### src/rtl/ysyx_210184_inst_fetch_axi_pkg.sv
// Shared constants, AXI encodings and fetch FSM state type for the
// instruction-fetch AXI bridge.
package ysyx_210184_inst_fetch_axi_pkg;

  // Canonical RISC-V nop (addi x0, x0, 0), handed to IF as a bubble.
  localparam logic [31:0] NOP_INST   = 32'h0000_0013;

  // AXI4 read-channel encodings used by the fetcher.
  localparam logic [2:0]  SIZE_8B    = 3'b011;
  localparam logic [1:0]  BURST_INCR = 2'b01;
  localparam logic [1:0]  RESP_OKAY  = 2'b00;
  localparam logic [7:0]  LEN_SINGLE = 8'd0;

  typedef enum logic [1:0] {
    IDLE = 2'd0,
    ADDR = 2'd1,
    DATA = 2'd2
  } fetch_state_e;

  // Byte address of the doubleword that a line tag names.
  function automatic logic [63:0] line_addr(input logic [60:0] tag);
    return {tag, 3'b000};
  endfunction

endpackage

### src/rtl/ysyx_210184_inst_fetch_axi_if.sv
// AXI4 read-address / read-data channels between the fetch bridge
// (master) and the memory interconnect (slave).
interface ysyx_210184_inst_fetch_axi_if;
  import ysyx_210184_inst_fetch_axi_pkg::*;

  logic        ar_valid_o;
  logic        ar_ready_i;
  logic [63:0] ar_addr_o;
  logic [3:0]  ar_id_o;
  logic [2:0]  ar_size_o;
  logic [7:0]  ar_len_o;
  logic [1:0]  ar_burst_o;
  logic        r_valid_i;
  logic        r_ready_o;
  logic [63:0] r_data_i;
  logic [1:0]  r_resp_i;
  logic        r_last_i;

  modport master (
    output ar_valid_o, ar_addr_o, ar_id_o, ar_size_o, ar_len_o, ar_burst_o,
    output r_ready_o,
    input  ar_ready_i, r_valid_i, r_data_i, r_resp_i, r_last_i
  );

  modport slave (
    input  ar_valid_o, ar_addr_o, ar_id_o, ar_size_o, ar_len_o, ar_burst_o,
    input  r_ready_o,
    output ar_ready_i, r_valid_i, r_data_i, r_resp_i, r_last_i
  );

endinterface

### src/rtl/ysyx_210184_fetch_line_buf.sv
// Single-entry doubleword line buffer: holds one fetched line, compares
// its tag against the current PC and selects the addressed 32-bit word.
module ysyx_210184_fetch_line_buf #(
  parameter logic [31:0] NOP_INST = ysyx_210184_inst_fetch_axi_pkg::NOP_INST
) (
  input  logic        clk,
  input  logic        rst,
  input  logic [63:0] i_pc,
  input  logic        i_fence,
  input  logic        i_fill_en,
  input  logic [60:0] i_fill_tag,
  input  logic [63:0] i_fill_data,
  input  logic        i_fill_fault,
  output logic        o_hit,
  output logic [31:0] o_inst,
  output logic        o_fault
);
  import ysyx_210184_inst_fetch_axi_pkg::*;

  logic        r_buf_valid;
  logic [60:0] r_buf_tag;
  logic [63:0] r_buf_data;
  logic        r_buf_fault;
  logic        w_unused;

  // Instructions are 4-byte aligned, so the two low PC bits carry nothing.
  assign w_unused = ^i_pc[1:0];

  // Valid bit: a fence wins over a simultaneous fill so the line is dropped.
  always_ff @(posedge clk or negedge rst) begin
    if (!rst) begin
      r_buf_valid <= 1'b0;
    end else if (i_fence) begin
      r_buf_valid <= 1'b0;
    end else if (i_fill_en) begin
      r_buf_valid <= 1'b1;
    end
  end

  // Line payload: written on every accepted response, stale or not.
  always_ff @(posedge clk) begin
    if (i_fill_en) begin
      r_buf_tag   <= i_fill_tag;
      r_buf_data  <= i_fill_data;
      r_buf_fault <= i_fill_fault;
    end
  end

  // Zero-latency hit compare and word select.
  always_comb begin
    o_hit   = r_buf_valid && (r_buf_tag == i_pc[63:3]);
    o_inst  = NOP_INST;
    o_fault = 1'b0;
    if (o_hit) begin
      o_inst  = i_pc[2] ? r_buf_data[63:32] : r_buf_data[31:0];
      o_fault = r_buf_fault;
    end
  end

endmodule

### src/rtl/ysyx_210184_inst_fetch_axi.sv
// Instruction-fetch bridge: on a line-buffer miss, issues one single-beat
// 8-byte AXI read for the PC's doubleword and fills the line buffer.
module ysyx_210184_inst_fetch_axi #(
  parameter logic [3:0]  AXI_ID   = 4'd0,
  parameter logic [31:0] NOP_INST = ysyx_210184_inst_fetch_axi_pkg::NOP_INST
) (
  input  logic                          clk,
  input  logic                          rst,
  input  logic [63:0]                   pc_i,
  input  logic                          fence_i_i,
  output logic [31:0]                   inst_o,
  output logic                          ready_o,
  output logic                          fault_o,
  ysyx_210184_inst_fetch_axi_if.master  axi
);
  import ysyx_210184_inst_fetch_axi_pkg::*;

  fetch_state_e r_state, w_state_nxt;
  logic         r_ar_valid, w_ar_valid_nxt;
  logic [63:0]  r_ar_addr, w_ar_addr_nxt;
  logic         r_r_ready, w_r_ready_nxt;
  logic [60:0]  r_req_tag, w_req_tag_nxt;
  logic         w_hit;
  logic         w_fill_en;
  logic         w_fill_fault;
  logic         w_unused;

  // Single-beat bursts make the last flag redundant.
  assign w_unused     = axi.r_last_i;
  assign w_fill_fault = (axi.r_resp_i != RESP_OKAY);

  assign axi.ar_valid_o = r_ar_valid;
  assign axi.ar_addr_o  = r_ar_addr;
  assign axi.ar_id_o    = AXI_ID;
  assign axi.ar_size_o  = SIZE_8B;
  assign axi.ar_len_o   = LEN_SINGLE;
  assign axi.ar_burst_o = BURST_INCR;
  assign axi.r_ready_o  = r_r_ready;

  assign ready_o = w_hit;

  ysyx_210184_fetch_line_buf #(
    .NOP_INST (NOP_INST)
  ) u_line_buf (
    .clk          (clk),
    .rst          (rst),
    .i_pc         (pc_i),
    .i_fence      (fence_i_i),
    .i_fill_en    (w_fill_en),
    .i_fill_tag   (r_req_tag),
    .i_fill_data  (axi.r_data_i),
    .i_fill_fault (w_fill_fault),
    .o_hit        (w_hit),
    .o_inst       (inst_o),
    .o_fault      (fault_o)
  );

  // Next-state and next AXI-control values; every path holds by default.
  always_comb begin
    w_state_nxt    = r_state;
    w_ar_valid_nxt = r_ar_valid;
    w_ar_addr_nxt  = r_ar_addr;
    w_r_ready_nxt  = r_r_ready;
    w_req_tag_nxt  = r_req_tag;
    w_fill_en      = 1'b0;
    unique case (r_state)
      IDLE: begin
        if (!w_hit) begin
          w_req_tag_nxt  = pc_i[63:3];
          w_ar_addr_nxt  = line_addr(pc_i[63:3]);
          w_ar_valid_nxt = 1'b1;
          w_state_nxt    = ADDR;
        end
      end
      ADDR: begin
        // Address is frozen here regardless of PC changes.
        if (axi.ar_ready_i) begin
          w_ar_valid_nxt = 1'b0;
          w_r_ready_nxt  = 1'b1;
          w_state_nxt    = DATA;
        end
      end
      DATA: begin
        // AXI cannot cancel, so the response is always taken and stored.
        if (axi.r_valid_i) begin
          w_fill_en     = 1'b1;
          w_r_ready_nxt = 1'b0;
          w_state_nxt   = IDLE;
        end
      end
      default: begin
        w_state_nxt    = IDLE;
        w_ar_valid_nxt = 1'b0;
        w_r_ready_nxt  = 1'b0;
      end
    endcase
  end

  // FSM state and registered AXI control outputs.
  always_ff @(posedge clk or negedge rst) begin
    if (!rst) begin
      r_state    <= IDLE;
      r_ar_valid <= 1'b0;
      r_ar_addr  <= 64'd0;
      r_r_ready  <= 1'b0;
    end else begin
      r_state    <= w_state_nxt;
      r_ar_valid <= w_ar_valid_nxt;
      r_ar_addr  <= w_ar_addr_nxt;
      r_r_ready  <= w_r_ready_nxt;
    end
  end

  // Tag of the outstanding request, captured when the miss is seen.
  always_ff @(posedge clk) begin
    r_req_tag <= w_req_tag_nxt;
  end

endmodule

### src/flat_wrapper.sv
// flat-port wrapper written by rule: the top's interface ports become plain ports
module ysyx_210184_inst_fetch_axi_flat import ysyx_210184_inst_fetch_axi_pkg::*;
#(
  parameter logic [3:0]  AXI_ID   = 4'd0,
  parameter logic [31:0] NOP_INST = ysyx_210184_inst_fetch_axi_pkg::NOP_INST
)
  (clk, rst, pc_i, fence_i_i, inst_o, ready_o, fault_o, axi_ar_valid_o, axi_ar_addr_o, axi_ar_id_o, axi_ar_size_o, axi_ar_len_o, axi_ar_burst_o, axi_r_ready_o, axi_ar_ready_i, axi_r_valid_i, axi_r_data_i, axi_r_resp_i, axi_r_last_i);
  ysyx_210184_inst_fetch_axi_if axi_i ();
  input  logic clk;
  input  logic rst;
  input  logic [63:0] pc_i;
  input  logic fence_i_i;
  output logic [31:0] inst_o;
  output logic ready_o;
  output logic fault_o;
  output wire logic [$bits(axi_i.ar_valid_o)-1:0] axi_ar_valid_o;
  output wire logic [$bits(axi_i.ar_addr_o)-1:0] axi_ar_addr_o;
  output wire logic [$bits(axi_i.ar_id_o)-1:0] axi_ar_id_o;
  output wire logic [$bits(axi_i.ar_size_o)-1:0] axi_ar_size_o;
  output wire logic [$bits(axi_i.ar_len_o)-1:0] axi_ar_len_o;
  output wire logic [$bits(axi_i.ar_burst_o)-1:0] axi_ar_burst_o;
  output wire logic [$bits(axi_i.r_ready_o)-1:0] axi_r_ready_o;
  input wire logic [$bits(axi_i.ar_ready_i)-1:0] axi_ar_ready_i;
  input wire logic [$bits(axi_i.r_valid_i)-1:0] axi_r_valid_i;
  input wire logic [$bits(axi_i.r_data_i)-1:0] axi_r_data_i;
  input wire logic [$bits(axi_i.r_resp_i)-1:0] axi_r_resp_i;
  input wire logic [$bits(axi_i.r_last_i)-1:0] axi_r_last_i;
  assign axi_ar_valid_o = axi_i.ar_valid_o;
  assign axi_ar_addr_o = axi_i.ar_addr_o;
  assign axi_ar_id_o = axi_i.ar_id_o;
  assign axi_ar_size_o = axi_i.ar_size_o;
  assign axi_ar_len_o = axi_i.ar_len_o;
  assign axi_ar_burst_o = axi_i.ar_burst_o;
  assign axi_r_ready_o = axi_i.r_ready_o;
  assign axi_i.ar_ready_i = axi_ar_ready_i;
  assign axi_i.r_valid_i = axi_r_valid_i;
  assign axi_i.r_data_i = axi_r_data_i;
  assign axi_i.r_resp_i = axi_r_resp_i;
  assign axi_i.r_last_i = axi_r_last_i;
  ysyx_210184_inst_fetch_axi #(.AXI_ID(AXI_ID), .NOP_INST(NOP_INST)) u_core (.clk(clk), .rst(rst), .pc_i(pc_i), .fence_i_i(fence_i_i), .inst_o(inst_o), .ready_o(ready_o), .fault_o(fault_o), .axi(axi_i));
endmodule
### config.mk
export PLATFORM = ihp-sg13g2
export DESIGN_NAME = ysyx_210184_inst_fetch_axi_flat
export DESIGN_NICKNAME = d
export VERILOG_FILES = /design/src/rtl/ysyx_210184_inst_fetch_axi_pkg.sv /design/src/rtl/ysyx_210184_inst_fetch_axi_if.sv /design/src/rtl/ysyx_210184_fetch_line_buf.sv /design/src/rtl/ysyx_210184_inst_fetch_axi.sv /design/src/flat_wrapper.sv
export SDC_FILE = /design/constraint.sdc
export NUM_CORES = 1
export LEC_CHECK = 0
export BUFFER_PORTS_ARGS = -buffer_cell sg13g2_buf_2
export CAP_MARGIN = 25
export CORE_ASPECT_RATIO = 1.25
export CORE_UTILIZATION = 30
export CTS_CLUSTER_SIZE = 5
export DETAILED_ROUTE_END_ITERATION = 8
export PLACE_DENSITY = 0.53
export SLEW_MARGIN = 20
export SYNTH_ARGS = -nofsm -noshare
export SYNTH_HDL_FRONTEND = slang
export SYNTH_SLANG_ARGS = --single-unit
### constraint.sdc
create_clock -name clk -period 1.3 [get_ports clk]
set_input_delay 0.13 -clock clk [delete_from_list [all_inputs] [get_ports clk]]
set_output_delay 0.13 -clock clk [all_outputs]
set_load 0.01 [all_outputs]
# Yosys cells after proc, flatten, opt, wreduce, memory -nomap -nowiden
# Cells that the tools add are included.
# op_classes
add_sub_neg	0
n_mul	0
div	0
order_cmp	0
eq_ne	6
n_shift	0
n_mux	17
bitwise	3
n_reduce_logical	8
# ops
op	count
2-to-1 mux 32 bit	2
equality test 61 bit	1
2-to-1 mux 1 bit	9
AND reduction 3 bit	3
2-to-1 mux 2 bit	3
inequality test 2 bit (second input constant)	3
case mux 1 bit (3 select lines)	2
case mux 2 bit (3 select lines)	1
nonzero test 2 bit	2
NOT 1 bit	3
equality test 2 x 1 -> 1 bit (second input constant)	1
equality test 2 bit (second input constant)	1
zero test 2 bit	1
AND reduction 2 bit	1
logical AND 1 bit	1
# totals
reg_bits	253
latchBits	0
mem_bits_rw	0
rom_bits	0
input_bits	136
out_inout_bits	117
elab_cells	43
n_memories	0

# Longest topological paths before layout
# Gate-level depths: netlist of the first run.
# logic_depth
depth_word	4
mapped_depth	9
mapped_depth_nobuf	7

# Hierarchy
# Synthesis of the first run repeated with hierarchy kept, for this count alone.
# hier_totals
cells_unflattened	776
hier_area_um2	20515.2
# modules_own_cells
mod	instances	cells_per_inst	area_per_inst_um2	seq_area_each_um2
ysyx_210184_fetch_line_buf	1	475	11278.1	6221.6
ysyx_210184_inst_fetch_axi	1	301	9237.1	6172.6

# Worst setup path before layout of the first run
# Ideal clock, no wire load.
# synth_timing
path_type	register to register
from	register u_core.u_line_buf.r_buf_tag[0]
to	register u_core.r_ar_addr[54], in the netlist u_core.axi.ar_addr_o[54]
setup_time_ns	0.122
arrival_ns	1.271
t_required_ns	1.178
setup_slack_ns	-0.093
stages_incl_launch_ff	10
n_path_buf	3
synth_period_minus_slack_ns	1.393
cell_sequence	dfrbpq_1 > xnor2_1 > nand4_1 > nor4_2 > nand4_1 > o21ai_1 > buf_8 > buf_16 > buf_16 > mux2_1
# synth_via
elab_chain_len	4
# synth_lines
element	line_no	text
start: declaration	ysyx_210184_fetch_line_buf.sv:21	logic [60:0] r_buf_tag;
start signal: assignment	ysyx_210184_fetch_line_buf.sv:43	r_buf_tag <= i_fill_tag;
equality test 61 bit	ysyx_210184_fetch_line_buf.sv:51	o_hit = r_buf_valid && (r_buf_tag == i_pc[63:3]);
logical AND 1 bit	ysyx_210184_fetch_line_buf.sv:51	
NOT 1 bit (no line)	n/a	
AND reduction 2 bit (no line)	n/a	
end signal: assignment	ysyx_210184_inst_fetch_axi.sv:109	r_ar_addr <= w_ar_addr_nxt;
end: declaration	ysyx_210184_inst_fetch_axi.sv:20	logic [63:0] r_ar_addr, w_ar_addr_nxt;
# No other way between the ends.
# A chain may end at the register's enable or synchronous reset.

# Final worst setup path of the first run
# layout_timing
from	register u_core.u_line_buf.r_buf_tag[30]
to	output inst_o[19]
# layout_via
elab_chain_len	3
# layout_lines
element	line_no	text
equality test 61 bit	ysyx_210184_fetch_line_buf.sv:51	
logical AND 1 bit	ysyx_210184_fetch_line_buf.sv:51	
2-to-1 mux 32 bit	ysyx_210184_fetch_line_buf.sv:54	if (o_hit) begin
end: declaration	flat_wrapper.sv:13	output logic [31:0] inst_o;
# No other way between the ends.

==> results of run 1 <==
[through the flow]
step	total power, mW	util, %
4_1_cts	36.0	42.5
2_1_floorplan	22.6	-
6_report	36.9	43.8
3_5_place_dp	25.4	37.4
5_1_grt	38.5	43.8
3_3_place_gp	25.3	37.4
[layout make-up]
type | count | area share, %
Inverter | 8 | 0.168
Clock inverter | 1 | 0.0249
Tie cell | 207 | 5.16
Sequential cell | 253 | 42.6
Timing Repair Buffer | 465 | 18.1
Clock buffer | 65 | 10.1
Multi-Input combinational cell | 485 | 23.8
[kinds of logic (layout without fill, tap and decap cells)]
group	Yosys count	count (layout)	synth area share, %
DFF	253	253	61.6
muxes	247	247	22.3
and+or+nand+nor	166	166	7.47
buffers and inverters	70	539	4.49
AOI/OAI and AO/OA	43	43	1.99
xor gates and xnor gates	29	29	2.09
other	2	207	0.0721
[worst reg2reg max path: stages, from the launching register on]
cell,delay (ps)
dfrbpq_1,180
xnor2_1,100
nand4_1,180
buf_4,120
nor4_2,170
nand4_1,150
buf_1,100
o21ai_1,110
buf_2,130
buf_8,100
buf_16,90
buf_16,80
mux2_1,150
[what timing repair did]
item,CTS,global route
pin swaps,19,9
setup buffers,9,14
resized for setup,35,63
cloned,0,0
endpoints found under the hold margin,5,2
hold buffers,6,2
endpoints found under the setup margin,158,159
[flip-flops by register name (all words and copies together), names as in the netlist]
name,count
u_core.u_line_buf.r_buf_tag,61
u_core.u_line_buf.r_buf_fault,1
u_core.u_line_buf.r_buf_valid,1
u_core.u_line_buf.r_buf_data,64
u_core.axi.r_ready_o,1
u_core.r_req_tag,61
u_core.axi.ar_addr_o,61
u_core.r_state,2
u_core.axi.ar_valid_o,1
[routing by layer]
metal / global-route usage [%] / vias up
Metal1: - / 4159
Metal2: 14.9 / 3223
Metal3: 11.0 / 33
Metal4: 0 / 0
Metal5: 0 / -
[power by group through the flow]
stage	logic (mW)	registers, mW	clock network [mW]
4_1_cts	8.40	17.3	10.2
3_5_place_dp	8.03	17.4	0
5_1_grt	10.3	17.6	10.6
6_report	9.52	17.3	10.1
2_1_floorplan	5.47	17.1	0
3_3_place_gp	7.97	17.3	0
[synth_stat cells (all sizes together)]
library cell	count	area, µm²
a221oi	2	29.0
o21ai	8	72.6
nor3	1	9.07
mux2	247	4490
xor2	1	14.5
nor4	8	109
nand3	3	27.2
or2	1	10.9
dfrbpq	253	12400
nand4	18	196
nor2b	43	390
xnor2	28	406
nand2	9	65.3
a21oi	33	299
tiehi	1	7.26
and4	1	14.5
nor2	34	247
nand2b	48	435
buf	62	860
inv	8	43.5
tielo	1	7.26
[layout by cell type (no fill, tap or decap), types with 10 or more instances in the layout]
| cell type | instances |
|---|---|
| mux2_1 | 244 |
| dfrbpq_1 | 251 |
| buf_8 | 19 |
| buf_1 | 151 |
| nand2b_1 | 47 |
| buf_4 | 10 |
| nor2_2 | 23 |
| tielo | 17 |
| nor2b_1 | 43 |
| tiehi | 190 |
| a21oi_1 | 33 |
| buf_2 | 251 |
| nor2_1 | 11 |
| buf_16 | 91 |
| nand4_1 | 18 |
| xnor2_1 | 28 |
[path summary, 6_finish.rpt]
| kind | slack (ps) | startpoint | endpoint |
|---|---|---|---|
| setup / recovery | -570 | u_core.u_line_buf.r_buf_tag[30] | inst_o[19] |
| hold / removal | 50 | axi_r_data_i[57] | u_core.u_line_buf.r_buf_data[57] |
| setup reg to reg | -480 | u_core.u_line_buf.r_buf_tag[30] | u_core.r_req_tag[55] |
| hold reg to reg | 290 | u_core.u_line_buf.r_buf_fault | u_core.u_line_buf.r_buf_fault |
| max in group asynchronous | 760 | rst | u_core.axi.ar_addr_o[50] |
| min in group asynchronous | 170 | rst | u_core.axi.ar_addr_o[37] |
==> flow_summary.yaml, run 1 <==
route:
  drc: 0
  wl_per_cell_um: 28.7
  top_layer: "Metal4"
  drtIter0Drc: 220
  wl_metal4_um: 400
  dr.pass1.iters: 4
  vias: 7415
  metal3_length_um: 20100
  vias_per_cell: 5.00
  wl_metal2_um: 22100
  routed_wl_um: 42600
  drtAntennaViolNets: 0
clocking:
  cts_tree: "built"
  clock_latency_ps: 270
  clock-sinks: 253
  cts-buffers-inserted: 60
  clk_path_buf_depth: 3
  cts_root_buf: "buf_16"
  h-tree-depth: 3
  clk_pin_slew_ps: 20
job:
  maxCapViolations: 0
floorplan:
  pin_count: 253
  die_w_um: 267
  nWellTaps: 0
  die-area_um2: 86600
  placementRows: 76
  start_util_pct: 30.3
  dieHeight_um: 325
  core-area_um2: 66500
timing:
  fmax_mhz: 535
  setup_ws_ps: -569
  slew_headroom_pct: 90.4
  fin_skew_ps: 8.27
  report.final.setup_viol: 158
  finalMaxSlewViolations: 0
  rsz0062_at_grt: "yes"
  hold_viol: 0
  setup_tns_ps: -72770
  fin_hold_ws_ps: 50.9
  worstMarginPinSlew_ps: 242
  drv_fanout: 0
  min_period_ps: 1870
  finalCritPeriodShare_pct: 144
pwr:
  clkPwrFrac_pct: 27.4
  power_switching_mw: 7.21
  seqPwrFrac_pct: 46.8
  power_density_nw_per_um2: 1270
  ir_drop_uv: 8860
  p_int_mw: 29.6
  combPwrFrac_pct: 25.8
  switching_share_pct: 19.6
  power.leakage_nw: 2600
final_layout:
  syn2layout_area_growth_pct: 44.7
  multiInputGateArea_um2: 6940
  diodes: 0
  regArea_um2: 12400
  final_nets: 1616
  final_cells: 1484
  drive_gt1_share_pct: 27.6
  fill_cells: 3802
  fin_area_um2: 29100
setup_path:
  path_max_fanout: 7
  critical_path_class: "reg2out"
  reg2reg_depth: 12
  critPathTopFamily: "simple AND/OR/NAND/NOR gates"
  worst-path-stages: 10
  arrival_ps: 1740
  worst-path-buf-inv: 4
  cp_cell_sequence: "xnor2_1 -> nand4_1 -> buf_4 -> nor4_2 -> nand4_1 -> or2_2 -> buf_8 -> buf_2 -> nor2_2 -> buf_2"
  slowest_delay_ps: 200
  crit_slowest_cell: "or2_2"
  start_kind: "flip-flop"
  end_kind: "output pin"
  crit_required_ps: 1170
placement:
  port_buffers: 229
  placed_cells: 1390
  placed_area_um2: 24900
  gp_congestion: 0.544
  pre_cts_ws_ps: -627
  post-dp-hpwl_um: 33900
synth:
  synth_warnings: 1
  synth_cell_types: 26
  ys_seq_area_share_pct: 61.6
  synth.ff_latch_count: 253
  syn_area_um2: 20100
  synthCells: 810
  synth.avg_cell_area_um2: 24.8
min_path:
  hold_depth: 2
  hp-class: "in2reg"
run_status:
  status: "finished, violations left"
  violations: "setup timing"
global_routing:
  groute.usage.overall_pct: 6.38
  grt.overflow.total: 0
  grt_pass1_vias: 8342
  antenna_found_initial: 0
  grt_pass1_wl_um: 62400
  grt_max_degree: 9
(Power assumes the default switching activity.)
==> run 2, diff against run 1 <==
Settings changed: BUFFER_PORTS_ARGS -buffer_cell sg13g2_buf_2 to -buffer_cell sg13g2_buf_1, MAX_ROUTING_LAYER set to Metal4.
==> flow_summary.yaml, run 2 (same netlist as run 1, synthesis figures left out) <==
setup_path:
  critPathMostFrequentCell: "buf_2"
  path_max_fanout: 2
  crit_slowest_cell: "or2_2"
  critPathTopFamily: "simple AND/OR/NAND/NOR gates"
  worst-path-buf-inv: 4
  cp_cell_sequence: "buf_1 -> nand2b_1 -> nand4_1 -> nor4_1 -> nand4_1 -> or2_2 -> buf_2 -> buf_2 -> nor2_1 -> buf_2"
  critical_path_class: "reg2out"
  cp-startpoint: "u_core.u_line_buf.r_buf_tag[18]"
  crit_required_ps: 1170
  start_kind: "flip-flop"
  r2r_start: "u_core.u_line_buf.r_buf_tag[18]"
  end_kind: "output pin"
  arrival_ps: 1720
  slowest_delay_ps: 220
clocking:
  cts_root_buf: "buf_16"
  clk_pin_slew_ps: 20
  cts_tree: "built"
  h-tree-depth: 3
  clock-sinks: 253
  cts-buffers-inserted: 60
  clk_path_buf_depth: 3
  clock_latency_ps: 280
final_layout:
  drive_gt1_share_pct: 14.5
  final_cell_mix: "352 x buf_1, 249 x dfrbpq_1, 244 x mux2_1, 190 x tiehi, 91 x buf_16"
  final_common_cell: "buf_1"
  largest_register_ffs: 64
  diodes: 0
  top_register: "u_core.u_line_buf.r_buf_data"
  final_cells: 1488
  final_nets: 1620
  syn2layout_area_growth_pct: 42.9
timing:
  finalCritPeriodShare_pct: 142
  fin_skew_ps: 5.68
  hold_viol: 0
  report.final.setup_viol: 158
  setup_ws_ps: -546
  finalMaxSlewViolations: 0
  min_period_ps: 1850
  slew_headroom_pct: 88.8
  drv_fanout: 0
  worstMarginPinSlew_ps: 281
  fmax_mhz: 542
  rsz0062_at_grt: "yes"
  fin_hold_ws_ps: 49.1
global_routing:
  grt_pass1_wl_um: 63900
  grt.overflow.total: 0
  groute.usage.overall_pct: 8.99
  antenna_found_initial: 0
  grt_pass1_vias: 8559
  grt_max_degree: 9
floorplan:
  die_w_um: 267
  placementRows: 76
  nWellTaps: 0
  pin_count: 253
  start_util_pct: 30.3
  dieHeight_um: 325
  core-area_um2: 66500
  die-area_um2: 86600
pwr:
  ir_drop_uv: 16900
  finalPower_mw: 36.5
  power.leakage_nw: 2600
  power_density_nw_per_um2: 1270
route:
  wl_per_cell_um: 28.8
  dr.pass1.iters: 4
  drtIter0Drc: 235
  routed_wl_um: 42900
  drtAntennaViolNets: 0
  drc: 0
  vias_per_cell: 5.03
  vias: 7482
run_status:
  status: "finished, violations left"
  violations: "setup timing"
placement:
  gp_congestion: 0.690
  pre_cts_ws_ps: -598
  port_buffers: 229
  placed_cells: 1399
  post-dp-hpwl_um: 34300
min_path:
  worstHoldStart: "axi_r_data_i[8]"
  hp-class: "in2reg"
job:
  maxCapViolations: 0
## run 2: cell types whose count changed in the layout (fill, tap and decap cells not counted), moves of 2 or more
cell	previous run	this run
buf_1	151	352
buf_2	251	58
buf_4	10	7
buf_8	19	17
dfrbpq_1	251	249
dfrbpq_2	2	4
nor2_1	11	5
nor2_2	23	29
## run 2: final timing paths
check                      cells past startpoint                         endpoint  slack, ps
max in group asynchronous                      4         u_core.axi.ar_addr_o[15]        800
min in group asynchronous                      2          u_core.axi.ar_addr_o[8]        160
hold reg to reg                                2    u_core.u_line_buf.r_buf_fault        290
setup / recovery                              10                       inst_o[25]       -550
setup reg to reg                              11         u_core.axi.ar_addr_o[63]       -440
hold / removal                                 2  u_core.u_line_buf.r_buf_data[8]         50
## run 2: timing repair
| item | CTS | global route |
|---|---|---|
| pin swaps | 17 | 18 |
| hold endpoints to repair | 8 | 0 |
| setup buffers | 11 | 7 |
| setup endpoints to repair | 158 | 158 |
| hold buffers | 9 | 0 |
| resized for setup | 97 | 38 |
## run 2: layer usage
metal	GRT usage (%)	part of all wire, %	up-vias	wire length, µm
Metal1	-	-	4164	-
Metal4	0.222	0.81	0	348
Metal5	-	0	-	0
Metal2	15.3	52	3293	22300
Metal3	10.9	47	25	20200
## run 2: cell type report
cell class | count | area, µm²
Fill cell | 3870 | 37700
Sequential cell | 253 | 12400
Multi-Input combinational cell | 485 | 6940
Timing Repair Buffer | 469 | 4910
Clock buffer | 65 | 2950
Tie cell | 207 | 1500
Inverter | 8 | 49.0
Clock inverter | 1 | 7.26
## run 2: report_power, final
group	internal [mW]	switching, mW	total [mW]
sequential	16.0	1.30	17.3
clock	7.24	2.92	10.2
combinational	6.08	3.03	9.12
## run 2: per-stage QoR
| stage | setup TNS, ps | area [µm²] | utilization (%) |
|---|---|---|---|
| after floorplan | -5570 | 21600 | - |
| after global placement | -84240 | 24500 | 36.8 |
| after detailed placement | -84840 | 24500 | 36.8 |
| after CTS | -82810 | 28500 | 42.8 |
| after global routing | -97350 | 28800 | 43.3 |
| final | -68400 | 28800 | 43.3 |
==> run 3, diff against run 2 <==
Settings changed: ABC_AREA set to 1.
==> flow_summary.yaml, run 3 <==
synth:
  synth_area_leaders: "dfrbpq_1 59%, nand2_1 9.9%, mux2_1 8.8%"
  synth_comb_area_leader: "simple AND/OR/NAND/NOR gates"
  synth_cell_types: 22
  synthCells: 1152
  synth_top_area_cell: "dfrbpq_1"
  synth_compound_area_share_pct: 2.61
  netlist_top_cells_count: "289 x nand2_1, 253 x dfrbpq_1, 103 x mux2_1"
  synth.ff_latch_count: 253
  synth.top_cell.area_share_pct: 58.5
  synthFlopType: "dfrbpq_1"
  ys_seq_area_share_pct: 58.5
  syn_area_um2: 21200
  synth.avg_cell_area_um2: 18.4
  synth_most_common_cell: "nand2_1"
  synthSimpleGateAreaFrac_pct: 23.1
  synth_warnings: 1
  synth_xor_area_share_pct: 0.960
  synthMuxAreaShare_pct: 8.82
timing:
  report.final.setup_viol: 158
  finalMaxSlewViolations: 0
  hold_viol: 0
  fin_skew_ps: 8.39
  setup_ws_ps: -377
  rsz0062_at_grt: "yes"
  finalCritPeriodShare_pct: 129
  slew_headroom_pct: 88.1
  worstMarginPinSlew_ps: 299
  drv_fanout: 0
  fmax_mhz: 596
  min_period_ps: 1680
global_routing:
  grt_pass1_wl_um: 73500
  groute.usage.overall_pct: 9.84
  grt_pass1_vias: 10100
  grt_max_degree: 9
  grt.overflow.total: 0
  antenna_found_initial: 0
setup_path:
  arrival_ps: 1550
  end_kind: "output pin"
  critPathTopFamily: "simple AND/OR/NAND/NOR gates"
  crit_slowest_cell: "dfrbpq_1"
  start_kind: "flip-flop"
  cp_cell_sequence: "buf_1 -> nand2_1 -> o21ai_1 -> nor2_2 -> nand2_1 -> nor2b_2 -> nand2_1 -> nor2_2 -> nand2_2 -> buf_8 -> buf_1 -> nor2_2 -> buf_2"
  worst-path-buf-inv: 4
  path_max_fanout: 7
  crit_required_ps: 1170
  cp-startpoint: "u_core.u_line_buf.r_buf_tag[26]"
  slowest_delay_ps: 170
  critical_path_class: "reg2out"
  r2r_start: "u_core.u_line_buf.r_buf_tag[26]"
final_layout:
  largest_register_ffs: 64
  final_cell_mix: "362 x buf_1, 260 x nand2_1, 252 x dfrbpq_1, 190 x tiehi, 103 x mux2_1"
  diodes: 0
  top_register: "u_core.u_line_buf.r_buf_data"
  final_nets: 1966
  final_common_cell: "buf_1"
  utilization_pct: 42.9
  fill_cells: 4259
  syn2layout_area_growth_pct: 41.5
  drive_gt1_share_pct: 18.7
clocking:
  h-tree-depth: 3
  clock_latency_ps: 280
  cts_root_buf: "buf_16"
  cts-buffers-inserted: 60
  clk_pin_slew_ps: 20
  cts_tree: "built"
  clock-sinks: 253
  clk_path_buf_depth: 3
floorplan:
  die-area_um2: 90500
  dieHeight_um: 332
  die_w_um: 273
  nWellTaps: 0
  pin_count: 253
  start_util_pct: 30.3
  core-area_um2: 69900
  placementRows: 78
placement:
  gp_congestion: 0.633
  post-dp-hpwl_um: 40100
  pre_cts_ws_ps: -280
  port_buffers: 229
pwr:
  ir_drop_uv: 19900
  power_density_nw_per_um2: 1190
  power.leakage_nw: 2710
route:
  routed_wl_um: 49800
  drc: 0
  wl_per_cell_um: 27.2
  drtAntennaViolNets: 0
  vias_per_cell: 4.98
  dr.pass1.iters: 6
  vias: 9128
  drtIter0Drc: 277
run_status:
  status: "finished, violations left"
  violations: "setup timing"
min_path:
  hp-class: "in2reg"
  worstHoldStart: "axi_r_resp_i[0]"
job:
  maxCapViolations: 0
==> run 3: changes by cell type after synthesis, moves of 24 or more <==
cell,before,now
nand2_1,9,289
mux2_1,244,103
nand2_2,0,63
nand3_1,3,63
nor2_1,34,89
xnor2_1,28,0
a21oi_1,33,57
==> run 3: area by class of cell <==
class                      count  area [µm²]  share of cell area, %
sequential                   253       12400                   41.4
timing repair buffer         486        5050                   16.9
clock buffer                  65        2950                   9.84
tie                          207        1500                   5.01
inverter                      44         283                  0.944
multi-input combinational    778        7780                   26.0
clock inverter                 1        7.26                 0.0242
==> run 3: worst min-delay path: cells and delay by family <==
family / cells / cell delay (ps)
and+or+nand+nor: 1 / 40
buffers and inverters: 1 / 50
AOI/OAI and AO/OA: 1 / 40
==> run 3: report_power, final <==
part	switching, mW	internal (mW)
Sequential	1.31	15.8
Clock	2.91	7.24
Combinational	4.01	4.42
==> run 3: layer usage <==
metal	part of all wire (%)	GRT usage (%)	wire length, µm	up-vias
Metal2	55	17.4	27300	4007
Metal3	44	11.6	21900	91
Metal1	-	-	-	5030
Metal4	1.2	0.0877	585	0
Metal5	0	-	0	-
==> run 3: path summary, 6_finish.rpt <==
kind | slack (ps) | endpoint | cells past startpoint
min in group asynchronous | 180 | u_core.axi.ar_addr_o[50] | 2
min | 40 | u_core.u_line_buf.r_buf_fault | 3
max | -380 | inst_o[19] | 13
max reg2reg | -330 | u_core.axi.ar_addr_o[40] | 16
max in group asynchronous | 740 | u_core.axi.ar_addr_o[5] | 3
min reg2reg | 280 | u_core.axi.ar_addr_o[63] | 2
==> run 3: kinds of logic (layout without fill, tap and decap cells) <==
| kind of cell | after synthesis | after routing |
|---|---|---|
| muxes | 103 | 103 |
| DFF | 253 | 253 |
| and+or+nand+nor | 600 | 600 |
| other | 2 | 207 |
| AOI/OAI and AO/OA | 61 | 61 |
| xor gates and xnor gates | 14 | 14 |
| buffers and inverters | 119 | 596 |
==> run 3: metrics by stage <==
stage | setup TNS, ps | cell area (µm²) | cells | hold slack, ps | power, mW
after floorplan | 0 | 22700 | 1357 | 183 | 22.1
after global placement | -42460 | 25500 | 1738 | 252 | 24.8
after detailed placement | -38150 | 25500 | 1738 | 259 | 25.0
after CTS | -50320 | 29700 | 1825 | 1.47 | 35.9
after global routing | -58300 | 30000 | 1834 | 0.355 | 37.4
final | -38710 | 30000 | 1834 | 43.5 | 35.7
==> run 3: what timing repair did <==
| action | 4_1_cts | 5_1_grt |
|---|---|---|
| hold buffers | 3 | 6 |
| hold endpoints to repair | 3 | 6 |
| setup buffers | 18 | 8 |
| setup endpoints to repair | 158 | 158 |
| resized for setup | 153 | 45 |
| pin swaps | 56 | 33 |
